The PDK used here is ASAP7 with modified .lib files: the timing, capacitance and power values were changed, while the .lef, .gds and wire RC files are unchanged. All results below are for the modified .lib, and differ from what the original PDK gives.

[config.mk]
export PLATFORM = asap7
export DESIGN_NAME = lcg_stim_gen_flat
export DESIGN_NICKNAME = d
export VERILOG_FILES = /design/src/rtl/lcg_stim_gen_if.sv /design/src/rtl/lcg_stim_gen.sv /design/src/flat_wrapper.sv
export SDC_FILE = /design/constraint.sdc
export NUM_CORES = 1
export LEC_CHECK = 0
export BC_NLDM_LIB_FILES = /design/modified/asap7sc7p5t_AO_RVT_FF_nldm_211120.lib /design/modified/asap7sc7p5t_INVBUF_RVT_FF_nldm_220122.lib /design/modified/asap7sc7p5t_OA_RVT_FF_nldm_211120.lib /design/modified/asap7sc7p5t_SIMPLE_RVT_FF_nldm_211120.lib /design/modified/asap7sc7p5t_SEQ_RVT_FF_nldm_220123.lib
export BUFFER_PORTS_ARGS = -buffer_cell BUFx2_ASAP7_75t_R
export CAP_MARGIN = 20
export CORE_MARGIN = 1
export CORE_UTILIZATION = 30
export CORNER = BC
export DETAILED_ROUTE_END_ITERATION = 12
export GPL_TIMING_DRIVEN = 1
export PLACE_DENSITY = 0.51
export SETUP_SLACK_MARGIN = 15.0
export SYNTH_ARGS = -nofsm -noshare
export SYNTH_HDL_FRONTEND = slang
export SYNTH_SLANG_ARGS = --single-unit
[constraint.sdc]
# times in ps, capacitances in fF
create_clock -name clk -period 500 [get_ports clk]
set_input_delay 25 -clock clk [delete_from_list [all_inputs] [get_ports clk]]
set_output_delay 25 -clock clk [all_outputs]
set_load 2 [all_outputs]
[src/rtl/lcg_stim_gen_if.sv]
// Stimulus-generator bus: run control (start/seed/cycles), the vector handshake and run status.
// The generator uses the master modport and the consumer/controller uses the slave modport.
interface lcg_stim_gen_if #(
    parameter int NUM_WORDS = 8
);
    logic                     start;
    logic [31:0]              seed;
    logic [31:0]              cycles;
    logic [32*NUM_WORDS-1:0]  in_flat;
    logic                     out_valid;
    logic                     out_ready;
    logic                     busy;
    logic                     done;
    logic [31:0]              vec_cnt;
    logic [31:0]              sig;

    modport master (
        input  start,
        input  seed,
        input  cycles,
        input  out_ready,
        output in_flat,
        output out_valid,
        output busy,
        output done,
        output vec_cnt,
        output sig
    );

    modport slave (
        output start,
        output seed,
        output cycles,
        output out_ready,
        input  in_flat,
        input  out_valid,
        input  busy,
        input  done,
        input  vec_cnt,
        input  sig
    );
endinterface

[src/rtl/lcg_stim_gen.sv]
// LCG stimulus generator: fills NUM_WORDS 32-bit words per vector from one LCG and presents them with valid/ready.
// The optional rotate-XOR signature over accepted vectors is built only when LCG_STIM_GEN_SIG_EN is defined.
module lcg_stim_gen #(
    parameter int NUM_WORDS = 8
) (
    input  logic          clk,
    input  logic          rst,
    lcg_stim_gen_if.master bus
);
    localparam int               IDX_W    = (NUM_WORDS > 1) ? $clog2(NUM_WORDS) : 1;
    localparam logic [IDX_W-1:0] LAST_IDX = IDX_W'(NUM_WORDS - 1);
    localparam logic [31:0]      LCG_MUL  = 32'h41C64E6D;
    localparam logic [31:0]      LCG_INC  = 32'h0000_3039;

    typedef enum logic [1:0] {
        IDLE    = 2'd0,
        FILL    = 2'd1,
        PRESENT = 2'd2,
        DONE    = 2'd3
    } state_t;

    state_t                  r_state;
    state_t                  w_nextState;
    logic [31:0]             r_lcg;
    logic [31:0]             r_cycles;
    logic [31:0]             r_vecCnt;
    logic [IDX_W-1:0]        r_wordIdx;
    logic [32*NUM_WORDS-1:0] r_inFlat;

    logic                    w_startAccept;
    logic                    w_accept;
    logic                    w_lastWord;
    logic                    w_lastVector;
    logic [31:0]             w_lcgNext;

    // The only multiplier in the design; it is shared by every fill cycle.
    assign w_lcgNext     = r_lcg * LCG_MUL + LCG_INC;
    assign w_startAccept = bus.start && ((r_state == IDLE) || (r_state == DONE));
    assign w_accept      = (r_state == PRESENT) && bus.out_ready;
    assign w_lastWord    = (r_wordIdx == LAST_IDX);
    assign w_lastVector  = (r_vecCnt == r_cycles);

    always_ff @(posedge clk or posedge rst) begin
        if (rst) begin
            r_state <= IDLE;
        end else begin
            r_state <= w_nextState;
        end
    end

    always_comb begin
        w_nextState = r_state;
        unique case (r_state)
            IDLE, DONE: begin
                if (bus.start) begin
                    w_nextState = FILL;
                end
            end
            FILL: begin
                if (w_lastWord) begin
                    w_nextState = PRESENT;
                end
            end
            PRESENT: begin
                if (bus.out_ready) begin
                    w_nextState = w_lastVector ? DONE : FILL;
                end
            end
            default: begin
                w_nextState = IDLE;
            end
        endcase
    end

    // Words are written lowest first; untouched words keep the previous vector's value.
    always_ff @(posedge clk or posedge rst) begin
        if (rst) begin
            r_lcg     <= '0;
            r_cycles  <= '0;
            r_vecCnt  <= '0;
            r_wordIdx <= '0;
            r_inFlat  <= '0;
        end else if (w_startAccept) begin
            r_lcg     <= bus.seed;
            r_cycles  <= bus.cycles;
            r_vecCnt  <= '0;
            r_wordIdx <= '0;
        end else if (r_state == FILL) begin
            for (int k = 0; k < NUM_WORDS; k++) begin
                if (r_wordIdx == IDX_W'(k)) begin
                    r_inFlat[32*k +: 32] <= w_lcgNext;
                end
            end
            r_lcg     <= w_lcgNext;
            r_wordIdx <= w_lastWord ? '0 : r_wordIdx + IDX_W'(1);
        end else if (w_accept) begin
            r_vecCnt  <= r_vecCnt + 32'd1;
        end
    end

    assign bus.in_flat   = r_inFlat;
    assign bus.out_valid = (r_state == PRESENT);
    assign bus.busy      = (r_state == FILL) || (r_state == PRESENT);
    assign bus.done      = (r_state == DONE);
    assign bus.vec_cnt   = r_vecCnt;

`ifdef LCG_STIM_GEN_SIG_EN
    logic [31:0] r_sig;
    logic [31:0] w_xorWords;

    always_comb begin
        w_xorWords = '0;
        for (int k = 0; k < NUM_WORDS; k++) begin
            w_xorWords = w_xorWords ^ r_inFlat[32*k +: 32];
        end
    end

    // Rotate-left-by-one then fold in the accepted vector.
    always_ff @(posedge clk or posedge rst) begin
        if (rst) begin
            r_sig <= '0;
        end else if (w_startAccept) begin
            r_sig <= '0;
        end else if (w_accept) begin
            r_sig <= {r_sig[30:0], r_sig[31]} ^ w_xorWords;
        end
    end

    assign bus.sig = r_sig;
`else
    assign bus.sig = '0;
`endif

endmodule

[src/flat_wrapper.sv]
// flat-port wrapper written by rule: the top's interface ports become plain ports
module lcg_stim_gen_flat 
#(
    parameter int NUM_WORDS = 8
)
  (clk, rst, bus_start, bus_seed, bus_cycles, bus_out_ready, bus_in_flat, bus_out_valid, bus_busy, bus_done, bus_vec_cnt, bus_sig);
  lcg_stim_gen_if #(.NUM_WORDS(NUM_WORDS)) bus_i ();
  input  logic clk;
  input  logic rst;
  input wire logic [$bits(bus_i.start)-1:0] bus_start;
  input wire logic [$bits(bus_i.seed)-1:0] bus_seed;
  input wire logic [$bits(bus_i.cycles)-1:0] bus_cycles;
  input wire logic [$bits(bus_i.out_ready)-1:0] bus_out_ready;
  output wire logic [$bits(bus_i.in_flat)-1:0] bus_in_flat;
  output wire logic [$bits(bus_i.out_valid)-1:0] bus_out_valid;
  output wire logic [$bits(bus_i.busy)-1:0] bus_busy;
  output wire logic [$bits(bus_i.done)-1:0] bus_done;
  output wire logic [$bits(bus_i.vec_cnt)-1:0] bus_vec_cnt;
  output wire logic [$bits(bus_i.sig)-1:0] bus_sig;
  assign bus_i.start = bus_start;
  assign bus_i.seed = bus_seed;
  assign bus_i.cycles = bus_cycles;
  assign bus_i.out_ready = bus_out_ready;
  assign bus_in_flat = bus_i.in_flat;
  assign bus_out_valid = bus_i.out_valid;
  assign bus_busy = bus_i.busy;
  assign bus_done = bus_i.done;
  assign bus_vec_cnt = bus_i.vec_cnt;
  assign bus_sig = bus_i.sig;
  lcg_stim_gen #(.NUM_WORDS(NUM_WORDS)) u_core (.clk(clk), .rst(rst), .bus(bus_i));
endmodule
[asap7_excerpts/config.mk]
# Excerpt of asap7/config.mk
# A value set with ?= is a default, which the design's own settings replace.
export DONT_USE_CELLS          = *x1p*_ASAP7* *xp*_ASAP7*
export DONT_USE_CELLS          += SDF* ICG*
export IO_PLACER_H             ?= M4
export IO_PLACER_V             ?= M5
export MIN_ROUTING_LAYER       ?= M2
export MIN_CLK_ROUTING_LAYER   ?= M4
export MAX_ROUTING_LAYER       ?= M7
[asap7_excerpts/tech.lef]
# Excerpt of asap7/lef/asap7_tech_1x_201209.lef
LAYER M1
  TYPE ROUTING ;
  DIRECTION VERTICAL ;
  PITCH 0.036 ;
  WIDTH 0.018 ;
END M1
LAYER M2
  TYPE ROUTING ;
  DIRECTION HORIZONTAL ;
  WIDTH 0.018 ;
  PITCH 0.045 0.036 ;
END M2
LAYER M3
  TYPE ROUTING ;
  DIRECTION VERTICAL ;
  PITCH 0.036 ;
  WIDTH 0.018 ;
END M3
LAYER M4
  TYPE ROUTING ;
  DIRECTION HORIZONTAL ;
  PITCH 0.048 ;
  WIDTH 0.024 ;
END M4
LAYER M5
  TYPE ROUTING ;
  DIRECTION VERTICAL ;
  PITCH 0.048 ;
  WIDTH 0.024 ;
END M5
LAYER M6
  TYPE ROUTING ;
  DIRECTION HORIZONTAL ;
  PITCH 0.064 ;
  WIDTH 0.032 ;
END M6
LAYER M7
  TYPE ROUTING ;
  DIRECTION VERTICAL ;
  PITCH 0.064 ;
  WIDTH 0.032 ;
  TYPE ROUTING ;
  DIRECTION VERTICAL ;
END M7
# Excerpt of asap7/lef/asap7sc7p5t_28_R_1x_220121a.lef
SITE asap7sc7p5t
  CLASS CORE ;
  SIZE 0.054 BY 0.270 ;
END asap7sc7p5t
[asap7_excerpts/setRC.tcl]
# Excerpt of asap7/setRC.tcl
# kohm/um and fF/um, for estimates until the routed wires are extracted.
set_layer_rc -layer M2 -resistance 4.62311E-02 -capacitance 1.84542E-01
set_layer_rc -layer M3 -resistance 3.63251E-02 -capacitance 1.53955E-01
set_layer_rc -layer M4 -resistance 2.03083E-02 -capacitance 1.89434E-01
set_layer_rc -layer M5 -resistance 1.93005E-02 -capacitance 1.71593E-01
set_layer_rc -layer M6 -resistance 1.18619E-02 -capacitance 1.76146E-01
set_layer_rc -layer M7 -resistance 1.25311E-02 -capacitance 1.47030E-01
set_wire_rc -signal -resistance 3.23151E-02 -capacitance 1.73323E-01
set_wire_rc -clock -resistance 5.13971E-02 -capacitance 1.44549E-01
[asap7_excerpts/modified/cells.lib]
/* modified .lib (not the original values) */
/* An excerpt, not the whole library; the values are the modified ones that the flow read. Cells:
   for some kinds of gate, the type with the most total area after synthesis (run 1). It also covers
   part of the worst setup path after layout (run 1). Some of that path's arcs have their delay
   table, with only the index points near the path's slews and loads. Where several tables fit an
   arc's edges, the slowest sets its delay; tables that set no delay on this path are left out.
   Further tables are examples, with their first few index points only. All files have the units and
   conditions of the first. Everything else is left out. */
/* /design/modified/asap7sc7p5t_AO_RVT_FF_nldm_211120.lib (modified) */
library (asap7sc7p5t_AO_RVT_FF_nldm_211120) {
  delay_model : table_lookup;
  capacitive_load_unit (1,ff);
  leakage_power_unit : "1pW";
  time_unit : "1ps";
  voltage_unit : "1V";
  nom_voltage : 0.77;
  lu_table_template (delay_template_7x7_x1) {
    variable_1 : input_net_transition;
    variable_2 : total_output_net_capacitance;
  }
  cell (AO21x1_ASAP7_75t_R) {
    area : 0.08748;
    leakage_power () {
      value : 64.7919;
    }
    pin (Y) {
      direction : output;
      function : "(A1 * A2) + (B)";
      timing () {
        related_pin : "A2";
        timing_sense : positive_unate;
        timing_type : combinational;
        cell_rise (delay_template_7x7_x1) {
          index_1 ("5, 10, 20");
          index_2 ("0.72, 1.44");
          values ( \
            "7.31039, 8.64993", \
            "8.12607, 9.46378", \
            "9.40655, 10.777" \
          );
        }
      }
    }
    pin (A1) {
      direction : input;
      capacitance : 0.626208;
    }
    pin (A2) {
      direction : input;
      capacitance : 0.640515;
    }
    pin (B) {
      direction : input;
      capacitance : 0.640808;
    }
  }
}
/* /design/modified/asap7sc7p5t_INVBUF_RVT_FF_nldm_220122.lib (modified) */
library (asap7sc7p5t_INVBUF_RVT_FF_nldm_211120) {
  lu_table_template (delay_template_7x7_x1) {
    variable_1 : input_net_transition;
    variable_2 : total_output_net_capacitance;
  }
  cell (BUFx2_ASAP7_75t_R) {
    area : 0.0729;
    leakage_power () {
      value : 44.3591;
    }
    pin (Y) {
      direction : output;
      function : "A";
    }
    pin (A) {
      direction : input;
      capacitance : 0.421241;
    }
  }
  cell (BUFx6f_ASAP7_75t_R) {
    area : 0.1458;
    pin (Y) {
      direction : output;
      function : "A";
      timing () {
        related_pin : "A";
        timing_sense : positive_unate;
        timing_type : combinational;
        cell_fall (delay_template_7x7_x1) {
          index_1 ("5, 10, 20");
          index_2 ("2.88, 5.76");
          values ( \
            "7.58037, 8.64045", \
            "8.68731, 9.73967", \
            "10.6864, 11.7551" \
          );
        }
      }
    }
    pin (A) {
      direction : input;
      capacitance : 0.973207;
    }
  }
  cell (INVx1_ASAP7_75t_R) {
    area : 0.04374;
    leakage_power () {
      value : 25.1145;
    }
    pin (Y) {
      direction : output;
      function : "!A";
      timing () {
        related_pin : "A";
        timing_sense : negative_unate;
        timing_type : combinational;
        cell_rise (delay_template_7x7_x1) {
          index_1 ("10, 20");
          index_2 ("1.44, 2.88");
          values ( \
            "4.91255, 7.04939", \
            "6.47058, 9.00161" \
          );
        }
      }
    }
    pin (A) {
      direction : input;
      capacitance : 0.540136;
    }
  }
}
/* /design/modified/asap7sc7p5t_OA_RVT_FF_nldm_211120.lib (modified) */
library (asap7sc7p5t_OA_RVT_FF_nldm_211120) {
  lu_table_template (delay_template_7x7_x1) {
    variable_1 : input_net_transition;
    variable_2 : total_output_net_capacitance;
  }
  power_lut_template (power_template_7x7_x1) {
    variable_1 : input_transition_time;
    variable_2 : total_output_net_capacitance;
  }
  cell (OA21x2_ASAP7_75t_R) {
    area : 0.10206;
    leakage_power () {
      value : 52.0929;
    }
    pin (Y) {
      direction : output;
      function : "(A1 * B) + (A2 * B)";
      timing () {
        related_pin : "A2";
        timing_sense : positive_unate;
        timing_type : combinational;
        cell_fall (delay_template_7x7_x1) {
          index_1 ("5, 10, 20");
          index_2 ("1.44, 2.88");
          values ( \
            "15.5395, 17.8257", \
            "16.8249, 19.0641", \
            "19.5848, 21.8349" \
          );
        }
      }
      internal_power () {
        related_pin : "B";
        when : "(!A1 * A2)";
        rise_power (power_template_7x7_x1) {
          index_1 ("5, 10");
          index_2 ("1.44, 2.88");
          values ( \
            "0.236577, 0.247525", \
            "0.230148, 0.24037" \
          );
        }
      }
    }
    pin (A1) {
      direction : input;
      capacitance : 0.587439;
    }
    pin (A2) {
      direction : input;
      capacitance : 0.616065;
    }
    pin (B) {
      direction : input;
      capacitance : 0.604505;
    }
  }
}
/* /design/modified/asap7sc7p5t_SIMPLE_RVT_FF_nldm_211120.lib (modified) */
library (asap7sc7p5t_SIMPLE_RVT_FF_nldm_250407) {
  lu_table_template (delay_template_7x7) {
    variable_1 : input_net_transition;
    variable_2 : total_output_net_capacitance;
  }
  power_lut_template (power_template_7x7) {
    variable_1 : input_transition_time;
    variable_2 : total_output_net_capacitance;
  }
  cell (AND2x2_ASAP7_75t_R) {
    area : 0.08748;
    cell_leakage_power : 63.9726;
    leakage_power () {
      value : 63.9726;
    }
    pin (Y) {
      direction : output;
      function : "(A * B)";
    }
    pin (A) {
      direction : input;
      capacitance : 0.446766;
    }
    pin (B) {
      direction : input;
      capacitance : 0.455839;
    }
  }
  cell (AND2x4_ASAP7_75t_R) {
    area : 0.1458;
    pin (Y) {
      direction : output;
      function : "(A * B)";
      timing () {
        related_pin : "B";
        timing_sense : positive_unate;
        timing_type : combinational;
        cell_fall (delay_template_7x7) {
          index_1 ("5, 10, 20");
          index_2 ("2.88, 5.76");
          values ( \
            "6.97304, 8.12791", \
            "7.83073, 8.98368", \
            "9.45636, 10.6091" \
          );
        }
      }
    }
    pin (A) {
      direction : input;
      capacitance : 0.891349;
    }
    pin (B) {
      direction : input;
      capacitance : 0.858967;
    }
  }
  cell (FAx1_ASAP7_75t_R) {
    area : 0.20412;
    cell_leakage_power : 61.0806;
    leakage_power () {
      value : 61.0806;
    }
    pin (CON) {
      direction : output;
      function : "(!A * !B) + (!A * !CI) + (!B * !CI)";
      internal_power () {
        related_pin : "CI";
        rise_power (power_template_7x7) {
          index_1 ("5, 10, 20");
          index_2 ("0.72, 1.44, 2.88");
          values ( \
            "0.434123, 0.437113, 0.439315", \
            "0.427734, 0.432423, 0.436472", \
            "0.417682, 0.42452, 0.431154" \
          );
        }
      }
    }
    pin (SN) {
      direction : output;
      function : "(A * B * !CI) + (A * !B * CI) + (!A * B * CI) + (!A * !B * !CI)";
      timing () {
        related_pin : "CI";
        timing_sense : positive_unate;
        timing_type : combinational;
        when : "(!A * B)";
        cell_fall (delay_template_7x7) {
          index_1 ("5, 10, 20, 40");
          index_2 ("0.72, 1.44, 2.88");
          values ( \
            "26.2513, 35.3848, 53.402", \
            "27.638, 36.8233, 54.9027", \
            "30.5261, 39.8049, 57.9584", \
            "35.7476, 45.6047, 64.1416" \
          );
        }
      }
      timing () {
        related_pin : "CI";
        timing_sense : non_unate;
        timing_type : combinational;
        cell_fall (delay_template_7x7) {
          index_1 ("5, 10, 20");
          index_2 ("0.72, 1.44, 2.88");
          values ( \
            "26.2513, 35.3848, 53.402", \
            "27.638, 36.8233, 54.9027", \
            "30.5261, 39.8049, 57.9584" \
          );
        }
      }
    }
    pin (A) {
      direction : input;
      capacitance : 1.51203;
    }
    pin (B) {
      direction : input;
      capacitance : 1.65907;
    }
    pin (CI) {
      direction : input;
      capacitance : 1.22195;
    }
  }
  cell (NAND2x1_ASAP7_75t_R) {
    area : 0.08748;
    cell_leakage_power : 29.2091;
    leakage_power () {
      value : 29.2091;
    }
    pin (Y) {
      direction : output;
      function : "(!A) + (!B)";
      timing () {
        related_pin : "A";
        timing_sense : negative_unate;
        timing_type : combinational;
        cell_rise (delay_template_7x7) {
          index_1 ("5, 10");
          index_2 ("0.72, 1.44, 2.88");
          values ( \
            "4.26522, 5.36646, 7.50712", \
            "5.16669, 6.27451, 8.42974" \
          );
        }
      }
    }
    pin (A) {
      direction : input;
      capacitance : 0.776866;
    }
    pin (B) {
      direction : input;
      capacitance : 0.777996;
    }
  }
  cell (NOR2x1_ASAP7_75t_R) {
    area : 0.08748;
    cell_leakage_power : 22.019;
    leakage_power () {
      value : 22.019;
    }
    pin (Y) {
      direction : output;
      function : "(!A * !B)";
      timing () {
        related_pin : "A";
        timing_sense : negative_unate;
        timing_type : combinational;
        cell_rise (delay_template_7x7) {
          index_1 ("5, 10, 20");
          index_2 ("0.72, 1.44");
          values ( \
            "6.17799, 7.89804", \
            "7.28769, 9.06264", \
            "8.71734, 10.8336" \
          );
        }
      }
    }
    pin (A) {
      direction : input;
      capacitance : 0.936918;
    }
    pin (B) {
      direction : input;
      capacitance : 0.949603;
    }
  }
  cell (OR3x1_ASAP7_75t_R) {
    area : 0.08748;
    cell_leakage_power : 41.4998;
    leakage_power () {
      value : 41.4998;
    }
    pin (Y) {
      direction : output;
      function : "(A) + (B) + (C)";
      timing () {
        related_pin : "A";
        timing_sense : positive_unate;
        timing_type : combinational;
        cell_rise (delay_template_7x7) {
          index_1 ("5, 10");
          index_2 ("0.72, 1.44, 2.88");
          values ( \
            "5.99132, 7.23966, 9.57948", \
            "6.83532, 8.08524, 10.4296" \
          );
        }
      }
    }
    pin (A) {
      direction : input;
      capacitance : 0.522956;
    }
    pin (B) {
      direction : input;
      capacitance : 0.49055;
    }
    pin (C) {
      direction : input;
      capacitance : 0.517014;
    }
  }
  cell (TIEHIx1_ASAP7_75t_R) {
    area : 0.04374;
    cell_leakage_power : 0.380532;
    leakage_power () {
      value : 0.380532;
    }
    pin (H) {
      direction : output;
      function : "1";
    }
  }
  cell (XNOR2x2_ASAP7_75t_R) {
    area : 0.16038;
    cell_leakage_power : 87.9881;
    leakage_power () {
      value : 87.9881;
    }
    pin (Y) {
      direction : output;
      function : "(A * B) + (!A * !B)";
    }
    pin (A) {
      direction : input;
      capacitance : 0.984838;
    }
    pin (B) {
      direction : input;
      capacitance : 0.923049;
    }
  }
  cell (XOR2x2_ASAP7_75t_R) {
    area : 0.16038;
    pin (Y) {
      direction : output;
      function : "(A * !B) + (!A * B)";
      timing () {
        related_pin : "B";
        timing_sense : non_unate;
        timing_type : combinational;
        cell_rise (delay_template_7x7) {
          index_1 ("5, 10");
          index_2 ("2.88, 5.76");
          values ( \
            "25.0558, 29.3122", \
            "26.6169, 30.8626" \
          );
        }
      }
    }
    pin (A) {
      direction : input;
      capacitance : 0.906202;
    }
    pin (B) {
      direction : input;
      capacitance : 0.984383;
    }
  }
}
/* /design/modified/asap7sc7p5t_SEQ_RVT_FF_nldm_220123.lib (modified) */
library (asap7sc7p5t_SEQ_RVT_FF_nldm_220123) {
  lu_table_template (delay_template_7x7) {
    variable_1 : input_net_transition;
    variable_2 : total_output_net_capacitance;
  }
  power_lut_template (passive_power_template_7x1) {
    variable_1 : input_transition_time;
  }
  cell (DFFASRHQNx1_ASAP7_75t_R) {
    area : 0.37908;
    leakage_power () {
      value : 91.5221;
    }
    pin (QN) {
      direction : output;
      function : "IQN";
      timing () {
        related_pin : "CLK";
        timing_sense : non_unate;
        timing_type : rising_edge;
        cell_fall (delay_template_7x7) {
          index_1 ("5, 10, 20");
          index_2 ("0.72, 1.44, 2.88");
          values ( \
            "22.6439, 25.0732, 28.9891", \
            "23.5939, 26.0263, 29.9426", \
            "25.3312, 27.7598, 31.6814" \
          );
        }
      }
    }
    pin (CLK) {
      direction : input;
      capacitance : 0.352206;
      internal_power () {
        when : "(!D * !RESETN * !SETN * !QN)";
        rise_power (passive_power_template_7x1) {
          index_1 ("5, 10, 20");
          values ( \
            "0.24753, 0.243948, 0.240479" \
          );
        }
      }
    }
    pin (D) {
      direction : input;
      capacitance : 0.4364;
    }
    pin (RESETN) {
      direction : input;
      capacitance : 0.562036;
    }
    pin (SETN) {
      direction : input;
      capacitance : 0.815122;
    }
    ff (IQN,IQNN) {
      clear : "!SETN";
      clocked_on : "CLK";
      next_state : "!D";
      preset : "!RESETN";
    }
  }
}
(results with the modified .lib)
Word level (Yosys, flattened, before mapping) --
Cells that the tools add are included.
Word-level totals: register bits 357, word-level logic and storage cells 65, latch bits 0, bits in writable memories 0, memories 0, bits of input ports 68, bits in read-only memories 0
Operators by class: muxes and demuxes 13, magnitude comparators 0, equal/unequal tests 15, add/sub/neg operators 3, bitwise logic cells 1, shift operators 0, multiply operators 1, reductions and logical operators 19, div/mod/pow operators 0
Operator list (number):
- $mux W32 | 5
- $add A32 B1 Y32 const B | 1
- $add A32 B14 Y32 const B | 1
- $eq A32 B32 Y1 | 1
- $mul A32 B31 Y32 const B | 1
- $reduce_and A3 Y1 | 9
- $eq A3 B3 Y1 const B | 4
- $mux W3 | 3
- $mux W2 | 4
- $eq A3 B2 Y1 const B | 2
- $pmux W2 S3 | 1
- $eq A2 B2 Y1 const B | 2
- $ne A2 B1 Y1 const B | 2
- $ne A2 B2 Y1 const B | 2
- $reduce_bool A2 Y1 | 2
- $add A3 B1 Y3 const B | 1
- $eq A3 B1 Y1 const B | 1
- $logic_not A3 Y1 | 1
- $eq A2 B1 Y1 const B | 1
- $logic_and A1 B1 Y1 | 2
- $logic_not A2 Y1 | 1
- $logic_or A1 B1 Y1 | 2
- $reduce_and A2 Y1 | 1
- $reduce_or A2 Y1 | 1
- $not A1 Y1 | 1

Longest topological paths before layout --
Gate-level depths: netlist (run 1).
depth in word-level cells 5, mapped depth 29, mapped depth without buffers 27

Worst setup path before layout (run 1) --
OpenSTA, ideal clock, no wires.
path kind reg2reg, start point register u_core.r_lcg[12], end point register u_core.r_inFlat[223], in the netlist u_core.bus.in_flat[223], required time 491.0 ps, path buffers 2, slack -17.3 ps, cell stages (with the launch flop) 28, library setup time 9.0 ps, arrival time 508.3 ps, cells stage by stage DFFASRHQNx1 > BUFx2 > INVx1 > AND2x2 > XNOR2x2 > OA21x2 > FAx1 > FAx1 > INVx1 > FAx1 > INVx1 > FAx1 > INVx1 > FAx1 > INVx1 > FAx1 > MAJx2 > MAJx2 > MAJx2 > OR3x1 > OA211x2 > MAJx2 > AND3x1 > INVx1 > OA21x2 > AND3x1 > BUFx3 > OA21x2
Between the ends: cells in the longest elaborated chain, start to end 2
Ends and longest elaborated chain:
- start, declared | line lcg_stim_gen.sv:24 | logic [31:0] r_lcg;
- start signal, assigned | line lcg_stim_gen.sv:84 | r_lcg <= bus.seed;
- start signal, assigned | line lcg_stim_gen.sv:94 | r_lcg <= w_lcgNext;
- $mul A32 B31 Y32 | line lcg_stim_gen.sv:37 | assign w_lcgNext = r_lcg * LCG_MUL + LCG_INC;
- $add A32 B14 Y32 | line lcg_stim_gen.sv:37
- end signal, assigned by index | line lcg_stim_gen.sv:91 | r_inFlat[32*k +: 32] <= w_lcgNext;
- end, declared | line lcg_stim_gen.sv:28 | logic [32*NUM_WORDS-1:0] r_inFlat;
Every way passes these cells. A chain may end at the register's enable or synchronous reset.

Worst setup path in the final report (run 1) --
start point register u_core.r_lcg[11], end point register u_core.r_inFlat[190], in the netlist u_core.bus.in_flat[190]
The elaborated chain is that of the path after synthesis.

The excerpt's cells in the synthesized netlist (run 1) --
Instances and area:
- DFFASRHQNx1 | number 357, total area 135.332 um2
- FAx1 | number 152, total area 31.026 um2
- OA21x2 | number 281, total area 28.679 um2
- XNOR2x2 | number 171, total area 27.425 um2
- INVx1 | number 521, total area 22.789 um2
- NAND2x1 | number 203, total area 17.758 um2
- XOR2x2 | number 104, total area 16.680 um2
- BUFx2 | number 203, total area 14.799 um2
- AO21x1 | number 156, total area 13.647 um2
- AND2x2 | number 144, total area 12.597 um2
- OR3x1 | number 85, total area 7.436 um2
- NOR2x1 | number 75, total area 6.561 um2
- BUFx6f | number 2, total area 0.292 um2
- TIEHIx1 | number 1, total area 0.044 um2
- other types (29) | number 361, total area 41.903 um2
- all cells | number 2816, total area 376.966 um2

Worst setup path after layout (run 1), arc by arc --
Loads are pin plus wire capacitance. Wire resistance can move a delay away from a plain table lookup.
Launch: path kind reg2reg, launch clock arrival 43.0 ps
Arc by arc:
- DFFASRHQNx1 | pins CLK to QN, edge in and out rise to fall, wire delay to the input 0.0 ps, slew at the input 7.8 ps, load capacitance 1.80 fF, cell delay 26.5 ps, output arrival 69.5 ps
- BUFx3 | pins A to Y, edge in and out fall to fall, wire delay to the input 0.1 ps, slew at the input 13.4 ps, load capacitance 2.33 fF, cell delay 10.2 ps, output arrival 79.8 ps
- BUFx6f | pins A to Y, edge in and out fall to fall, wire delay to the input 0.2 ps, slew at the input 5.0 ps, load capacitance 1.06 fF, cell delay 6.9 ps, output arrival 87.0 ps
- AND2x4 | pins B to Y, edge in and out fall to fall, wire delay to the input 0.1 ps, slew at the input 2.8 ps, load capacitance 1.07 fF, cell delay 5.8 ps, output arrival 92.9 ps
- XNOR2x2 | pins A to Y, edge in and out fall to rise, wire delay to the input 0.1 ps, slew at the input 2.6 ps, load capacitance 2.60 fF, cell delay 20.7 ps, output arrival 113.7 ps
- XNOR2x2 | pins B to Y, edge in and out rise to fall, wire delay to the input 0.3 ps, slew at the input 11.9 ps, load capacitance 1.30 fF, cell delay 24.6 ps, output arrival 138.6 ps
- FAx1 | pins CI to SN, edge in and out fall to fall, wire delay to the input 0.1 ps, slew at the input 7.7 ps, load capacitance 1.97 fF, cell delay 42.4 ps, output arrival 181.1 ps
- XOR2x2 | pins A to Y, edge in and out fall to rise, wire delay to the input 0.3 ps, slew at the input 42.9 ps, load capacitance 1.82 fF, cell delay 30.8 ps, output arrival 212.1 ps
- FAx1 | pins CI to SN, edge in and out rise to fall, wire delay to the input 0.3 ps, slew at the input 10.2 ps, load capacitance 0.63 fF, cell delay 26.5 ps, output arrival 238.9 ps
- INVx1 | pins A to Y, edge in and out fall to rise, wire delay to the input 0.0 ps, slew at the input 19.2 ps, load capacitance 1.79 fF, cell delay 6.9 ps, output arrival 245.9 ps
- FAx1 | pins B to SN, edge in and out rise to fall, wire delay to the input 0.2 ps, slew at the input 8.9 ps, load capacitance 0.63 fF, cell delay 25.9 ps, output arrival 272.0 ps
- INVx1 | pins A to Y, edge in and out fall to rise, wire delay to the input 0.0 ps, slew at the input 18.0 ps, load capacitance 1.57 fF, cell delay 6.3 ps, output arrival 278.4 ps
- (+7 left out)
- BUFx6f | pins A to Y, edge in and out fall to fall, wire delay to the input 0.1 ps, slew at the input 2.8 ps, load capacitance 1.08 fF, cell delay 6.4 ps, output arrival 368.7 ps
- BUFx6f | pins A to Y, edge in and out fall to fall, wire delay to the input 0.1 ps, slew at the input 2.8 ps, load capacitance 1.11 fF, cell delay 6.4 ps, output arrival 375.2 ps
- BUFx6f | pins A to Y, edge in and out fall to fall, wire delay to the input 0.1 ps, slew at the input 2.8 ps, load capacitance 1.88 fF, cell delay 6.7 ps, output arrival 382.0 ps
- MAJx2 | pins C to Y, edge in and out fall to fall, wire delay to the input 0.1 ps, slew at the input 3.2 ps, load capacitance 1.69 fF, cell delay 19.3 ps, output arrival 401.4 ps
- OA21x2 | pins A2 to Y, edge in and out fall to fall, wire delay to the input 0.3 ps, slew at the input 10.0 ps, load capacitance 0.65 fF, cell delay 15.6 ps, output arrival 417.3 ps
- OA21x2 | pins A1 to Y, edge in and out fall to fall, wire delay to the input 0.0 ps, slew at the input 5.6 ps, load capacitance 0.97 fF, cell delay 15.0 ps, output arrival 432.3 ps
- MAJx2 | pins C to Y, edge in and out fall to fall, wire delay to the input 0.1 ps, slew at the input 6.3 ps, load capacitance 0.53 fF, cell delay 18.2 ps, output arrival 450.6 ps
- MAJx2 | pins A to Y, edge in and out fall to fall, wire delay to the input 0.0 ps, slew at the input 6.4 ps, load capacitance 0.69 fF, cell delay 17.8 ps, output arrival 468.5 ps
- OA21x2 | pins B to Y, edge in and out fall to fall, wire delay to the input 0.1 ps, slew at the input 6.8 ps, load capacitance 1.03 fF, cell delay 11.5 ps, output arrival 480.0 ps
- XOR2x2 | pins B to Y, edge in and out fall to rise, wire delay to the input 0.1 ps, slew at the input 6.4 ps, load capacitance 4.04 fF, cell delay 26.8 ps, output arrival 506.9 ps
- BUFx6f | pins A to Y, edge in and out rise to rise, wire delay to the input 1.3 ps, slew at the input 17.0 ps, load capacitance 6.09 fF, cell delay 9.8 ps, output arrival 517.9 ps
- AO21x1 | pins A2 to Y, edge in and out rise to rise, wire delay to the input 2.2 ps, slew at the input 9.5 ps, load capacitance 0.59 fF, cell delay 7.8 ps, output arrival 527.9 ps
End of the path: arrival time 528.0 ps, required time 533.6 ps, slack 5.6 ps

(results with the modified .lib)
==> results.sh, run 1 <==
export IMPL_clockRootBuffer="BUFx8"
export IMPL_initialDrtViolationCount=751
export IMPL_synth_seq_cells=357
export IMPL_cp_slowest_cell="FAx1"
export IMPL_viasPerCell=6.94
export IMPL_async_flop_share=1.00
export IMPL_synth_main_ff_cell="DFFASRHQNx1"
export IMPL_synth_area_leaders="DFFASRHQNx1, FAx1, OA21x2"
export IMPL_antenna_cells=0
export IMPL_hpwl_um=8580
export IMPL_slew_headroom=0.481
export IMPL_status="finished, final reports clean"
export IMPL_drtPass1Iterations=4
export IMPL_fp_dieArea_um2=1400
export IMPL_crit_required_ps=534
export IMPL_worstPathMaxFanout=7
export IMPL_grt_setup_unrepaired="true"
export IMPL_path_clk_slew_ps=9
export IMPL_ios=391
export IMPL_finClkSkew_ps=8.68
export IMPL_area_delta_synth_final_pct=21.8
export IMPL_postSynthCellCount=2816
export IMPL_cpMostUsedCell="BUFx6f"
export IMPL_first_global_vias=24504
export IMPL_crit_type="register to register"
export IMPL_layout_nets=3969
export IMPL_synth_yosys_warnings=1
export IMPL_insertion_delay_ps=48
export IMPL_portBuffers=358
export IMPL_grt_usage=0.0939
export IMPL_ys_seq_area_frac=0.359
export IMPL_slew_viol_final=0
export IMPL_seqCellArea_um2=135
export IMPL_die_y_um=37.4
export IMPL_cp_start_kind="register"
export IMPL_syn_cell_area_um2=377
export IMPL_drive_gt1_frac=0.436
export IMPL_avgSynthCellArea_um2=0.134
export IMPL_max_cap_violations=0
export IMPL_period_needed_ps=494
export IMPL_worst_hold_slack_ps=3.78
export IMPL_tightest_slew_ps=166
export IMPL_grt_max_degree=86
export IMPL_start_util=0.304
export IMPL_cp_end_kind="register"
export IMPL_critPathMaxStageDelay_ps=42
export IMPL_gp_congestion=0.600
export IMPL_multi_input_area_um2=204
export IMPL_hold_path_class="input pin to async pin"
export IMPL_rows=130
export IMPL_fmax_mhz=2020
export IMPL_detailroute_via_count=28412
export IMPL_cts_htree_levels=1
export IMPL_cts_tree="done"
export IMPL_ff2ff_path_depth=29
export IMPL_post_route_period_util=0.989
export IMPL_clkSinkCount=357
export IMPL_synth_top_area_frac=0.359
export IMPL_drc=0
export IMPL_yosysTopAreaCell="DFFASRHQNx1"
export IMPL_fillCellCount=6313
export IMPL_grt_first_pass_wirelength_um=16000
export IMPL_wl_per_cell_um=2.76
export IMPL_setup_viol_count_final=0
export IMPL_die_x_um=37.4
export IMPL_ant_nets=0
export IMPL_overflow=0
export IMPL_clockBufferDepth=3
export IMPL_netlist_cell_type_count=43
export IMPL_hold_viol=0
export IMPL_worst_ep_arrival_time_ps=528
export IMPL_cts_made_buffers=24
export IMPL_wirelength_um=11300
export IMPL_core_area_um2=1240
-- Yosys cell counts (2+ instances only) --
cell / instances
OR5x1: 10
NAND2x1: 203
AND2x2: 144
DFFASRHQNx1: 357
AND4x1: 8
FAx1: 152
MAJx2: 40
BUFx6f: 2
AOI22x1: 2
OR2x2: 69
NAND3x1: 2
AO22x1: 4
OA22x2: 10
OAI21x1: 31
AO32x1: 5
OR3x1: 85
AOI21x1: 6
OA21x2: 281
OR4x1: 26
XNOR2x1: 11
AO21x1: 156
AND3x1: 52
XNOR2x2: 171
AO221x1: 40
BUFx3: 5
INVx1: 521
OAI22x1: 5
AOI211x1: 2
XOR2x2: 104
NOR2x1: 75
OA211x2: 15
BUFx2: 203
BUFx4f: 2
AO211x2: 8
-- registers in the layout (all words and copies together), names as in the netlist --
signal,flops
u_core.r_state,2
u_core.bus.vec_cnt,32
u_core.bus.in_flat,256
u_core.r_wordIdx,3
u_core.r_lcg,32
u_core.r_cycles,32
-- path summary, 6_finish.rpt --
check                                                         from                                   to  slack (ps)
max in group asynchronous                                      rst  u_core.bus.in_flat[237]$_DFFE_PP0P_         410
worst min register to register  u_core.bus.in_flat[40]$_DFFE_PP0P_   u_core.bus.in_flat[40]$_DFFE_PP0P_          27
min in group clk                                    bus_cycles[15]      u_core.r_cycles[15]$_DFFE_PP0P_           5
worst max-delay path                  u_core.r_lcg[11]$_DFFE_PP0P_  u_core.bus.in_flat[190]$_DFFE_PP0P_           6
worst max register to register        u_core.r_lcg[11]$_DFFE_PP0P_  u_core.bus.in_flat[190]$_DFFE_PP0P_           6
worst min-delay path                                           rst  u_core.bus.in_flat[246]$_DFFE_PP0P_           4
-- worst max-delay path, delay by kind of cell, from the launching register on --
family                     cells  cell delay [ps]
adders and majority gates      8              204
xor gates and xnor gates       4              103
buffers and inverters         12               89
AOI/OAI and AO/OA              4               50
DFF                            1               27
and+or+nand+nor                1                6
-- metal layers --
metal	vias up	wire (um)	GRT usage
M7	-	0	0
M6	0	0	0
M5	0	453	0.0231
M4	324	950	0.0175
M3	1601	5430	0.187
M2	16609	4460	0.231
M1	9878	-	-
-- logic make-up (layout without fill, tap and decap cells) --
logic type,Yosys count,after routing,share of synthesized area
buffers and inverters,735,1298,0.103
AND/OR/NAND/NOR,676,677,0.159
AO/OA/AOI/OAI,568,568,0.160
flip-flops,357,357,0.359
XOR/XNOR,286,286,0.122
adder cells (fa/ha/maj),192,192,0.0962
other,2,389,0.000232
-- layout by cell type, fill, tap and decap left out, types with 50 or more instances in the layout --
cell         instances
INVx1              513
AO21x1             154
NAND2x1            200
XOR2x2             104
XNOR2x2            171
BUFx3              177
OA21x2             281
OR3x1               84
FAx1               152
BUFx2              516
DFFASRHQNx1        357
OR2x2               69
AND2x2             139
NOR2x1              73
AND3x1              50
TIEHIx1            357
-- stage by stage --
step / util / instances / instance area, um2 / setup slack (ps) / TNS (ps)
after floorplan: - / 3203 / 394 / -0.898 / -6.66
after global placement: 0.341 / 3780 / 424 / -7.77 / -97.0
after detailed placement: 0.342 / 3785 / 425 / -11.5 / -154
after CTS: 0.365 / 4041 / 453 / 4.51 / 0
after global routing: 0.370 / 4093 / 459 / -8.33 / -122
final: 0.370 / 4093 / 459 / 5.59 / 0
-- area by class of cell --
cell class / count / area share
clock buffers: 31 / 0.0192
clock inverters: 13 / 0.00416
inverters: 523 / 0.0502
multi-input cells: 1723 / 0.444
flip-flops and latches: 357 / 0.295
well taps: 326 / 0.0207
tie cells: 389 / 0.0371
repair buffers: 731 / 0.130
-- what timing repair did --
item / in CTS / in global routing
endpoints found under the setup margin: 116 / 126
gates cloned: 1 / 2
endpoints found under the hold margin: 104 / 0
hold buffers: 158 / 0
setup buffers: 53 / 50
pin swaps: 62 / 70
gates resized for setup: 20 / 30
Power of run 1 is left out: the tool's default activity adds up to more than one toggle a clock period on the data nets, which glitch-free logic cannot reach.
==> run 2: changes to the inputs <==
Settings changed: CORE_MARGIN 1 to default, CTS_BUF_LIST from default to BUFx8_ASAP7_75t_R, REMOVE_ABC_BUFFERS from default to 1.
(results with the modified .lib)
==> results.sh, run 2 (same netlist as run 1, synthesis figures left out) <==
export IMPL_hold_viol=0
export IMPL_grt_max_degree=89
export IMPL_cts_htree_levels=2
export IMPL_cpMostUsedCell="FAx1"
export IMPL_worst_ep_arrival_time_ps=531
export IMPL_start_util=0.304
export IMPL_post_route_period_util=0.998
export IMPL_insertion_delay_ps=42
export IMPL_path_clk_slew_ps=7
export IMPL_hold_start="bus_seed[7]"
export IMPL_period_needed_ps=499
export IMPL_dpl_cell_count=3811
export IMPL_cp_slowest_cell="FAx1"
export IMPL_drc=0
export IMPL_gp_congestion=0.585
export IMPL_area_delta_synth_final_pct=21.9
export IMPL_hpwl_um=8180
export IMPL_wl_per_cell_um=2.68
export IMPL_hold_path_class="input pin to register"
export IMPL_crit_type="register to register"
export IMPL_crit_path_start="u_core.r_lcg[11]$_DFFE_PP0P_"
export IMPL_wl_m3_um=5190
export IMPL_die_x_um=37.4
export IMPL_crit_family="adder cells"
export IMPL_viasPerCell=6.91
export IMPL_ios=391
export IMPL_seqCellArea_um2=135
export IMPL_setup_viol_count_final=0
export IMPL_layout_common_cells="INVx1, BUFx2, DFFASRHQNx1, TIEHIx1, OA21x2"
export IMPL_grt_setup_unrepaired="true"
export IMPL_routed_wl_m4_um=1010
export IMPL_largest_reg_flops=256
export IMPL_slew_headroom=0.117
export IMPL_wirelength_um=11000
export IMPL_m2Wirelength_um=4440
export IMPL_multi_input_area_um2=204
export IMPL_path_buf_inv=8
export IMPL_tightest_slew_ps=283
export IMPL_status="finished, final reports clean"
export IMPL_final_common_cell="INVx1"
export IMPL_worstPathMaxFanout=4
export IMPL_detailroute_via_count=28382
export IMPL_fmax_mhz=2000
export IMPL_layout_nets=3964
export IMPL_initialDrtViolationCount=473
export IMPL_final_cell_count_no_fill=4109
export IMPL_max_cap_violations=0
export IMPL_rows=130
export IMPL_drtPass1Iterations=4
export IMPL_die_y_um=37.4
export IMPL_core_area_um2=1240
export IMPL_cts_made_buffers=50
export IMPL_crit_required_ps=532
export IMPL_fillCellCount=6284
export IMPL_slew_viol_final=0
export IMPL_overflow=0
export IMPL_portBuffers=358
export IMPL_cp_end_kind="register"
export IMPL_antenna_cells=0
export IMPL_finClkSkew_ps=3.16
export IMPL_first_global_vias=24891
export IMPL_ant_nets=0
export IMPL_critPathMaxStageDelay_ps=41
export IMPL_clockBufferDepth=3
export IMPL_clkSinkCount=357
export IMPL_cts_tree="done"
export IMPL_grt_usage=0.0924
export IMPL_fp_dieArea_um2=1400
export IMPL_r2r_start="u_core.r_lcg[11]$_DFFE_PP0P_"
export IMPL_cp_start_kind="register"
export IMPL_grt_first_pass_wirelength_um=15800
export IMPL_drive_gt1_frac=0.433
export IMPL_clockRootBuffer="BUFx8"
-- run 2: cell types whose count changed in the layout (fill, tap and decap cells not counted), sizes merged --
cell and change:
BUF -2, CKINVDC -2, INV +20
-- run 2: area by class of cell --
class                   count  share of cell area
multi-input cells        1723               0.443
clock buffers              60              0.0228
flip-flops and latches    357               0.294
inverters                 523              0.0501
clock inverters            31             0.00488
tie cells                 389              0.0370
repair buffers            700               0.127
well taps                 326              0.0207
-- run 2: worst reg2reg max path: cells and delay by family (launching register included) --
family	cells	stage delay, ps
buf+inv	8	54
compound gates	4	70
fa+ha+maj	10	273
xor+xnor	1	23
flops	1	24
simple gates	5	46
-- run 2: metal layers --
layer	track usage	up-vias
M7	0	-
M6	0	0
M5	0.0198	2
M4	0.0247	310
M3	0.182	1689
M2	0.226	16494
M1	-	9887
-- run 2: stage by stage --
stage / hold slack [ps] / setup TNS (ps) / area (um2) / utilization / setup WS [ps]
2_1_floorplan: 24.2 / -1212 / 378 / - / -50.8
3_3_place_gp: 25.5 / -98.4 / 426 / 0.343 / -11.0
3_5_place_dp: 25.8 / -150 / 428 / 0.345 / -14.1
4_1_cts: 0.0255 / 0 / 454 / 0.366 / 1.63
5_1_grt: 0.512 / -320 / 460 / 0.370 / -16.3
6_report: 5.10 / 0 / 460 / 0.370 / 0.960
-- run 2: what timing repair did --
action,CTS,global route
setup buffers,47,36
resized for setup,13,28
hold buffers,120,0
endpoints found under the hold margin,93,0
gates cloned,1,2
pin swaps,63,88
setup endpoints to repair,120,123
-- run 2: worst paths after layout --
path | to | slack, ps | cells after the start
worst max-delay path | u_core.bus.in_flat[95]$_DFFE_PP0P_ | 1 | 28
worst min-delay path | u_core.r_lcg[7]$_DFFE_PP0P_ | 5 | 3
worst max register to register | u_core.bus.in_flat[95]$_DFFE_PP0P_ | 1 | 28
worst min register to register | u_core.bus.in_flat[221]$_DFFE_PP0P_ | 26 | 2
max in group asynchronous | u_core.r_lcg[13]$_DFFE_PP0P_ | 339 | 6
min in group asynchronous | u_core.r_cycles[21]$_DFFE_PP0P_ | 7 | 5
Power of run 2 is left out for the same reason.
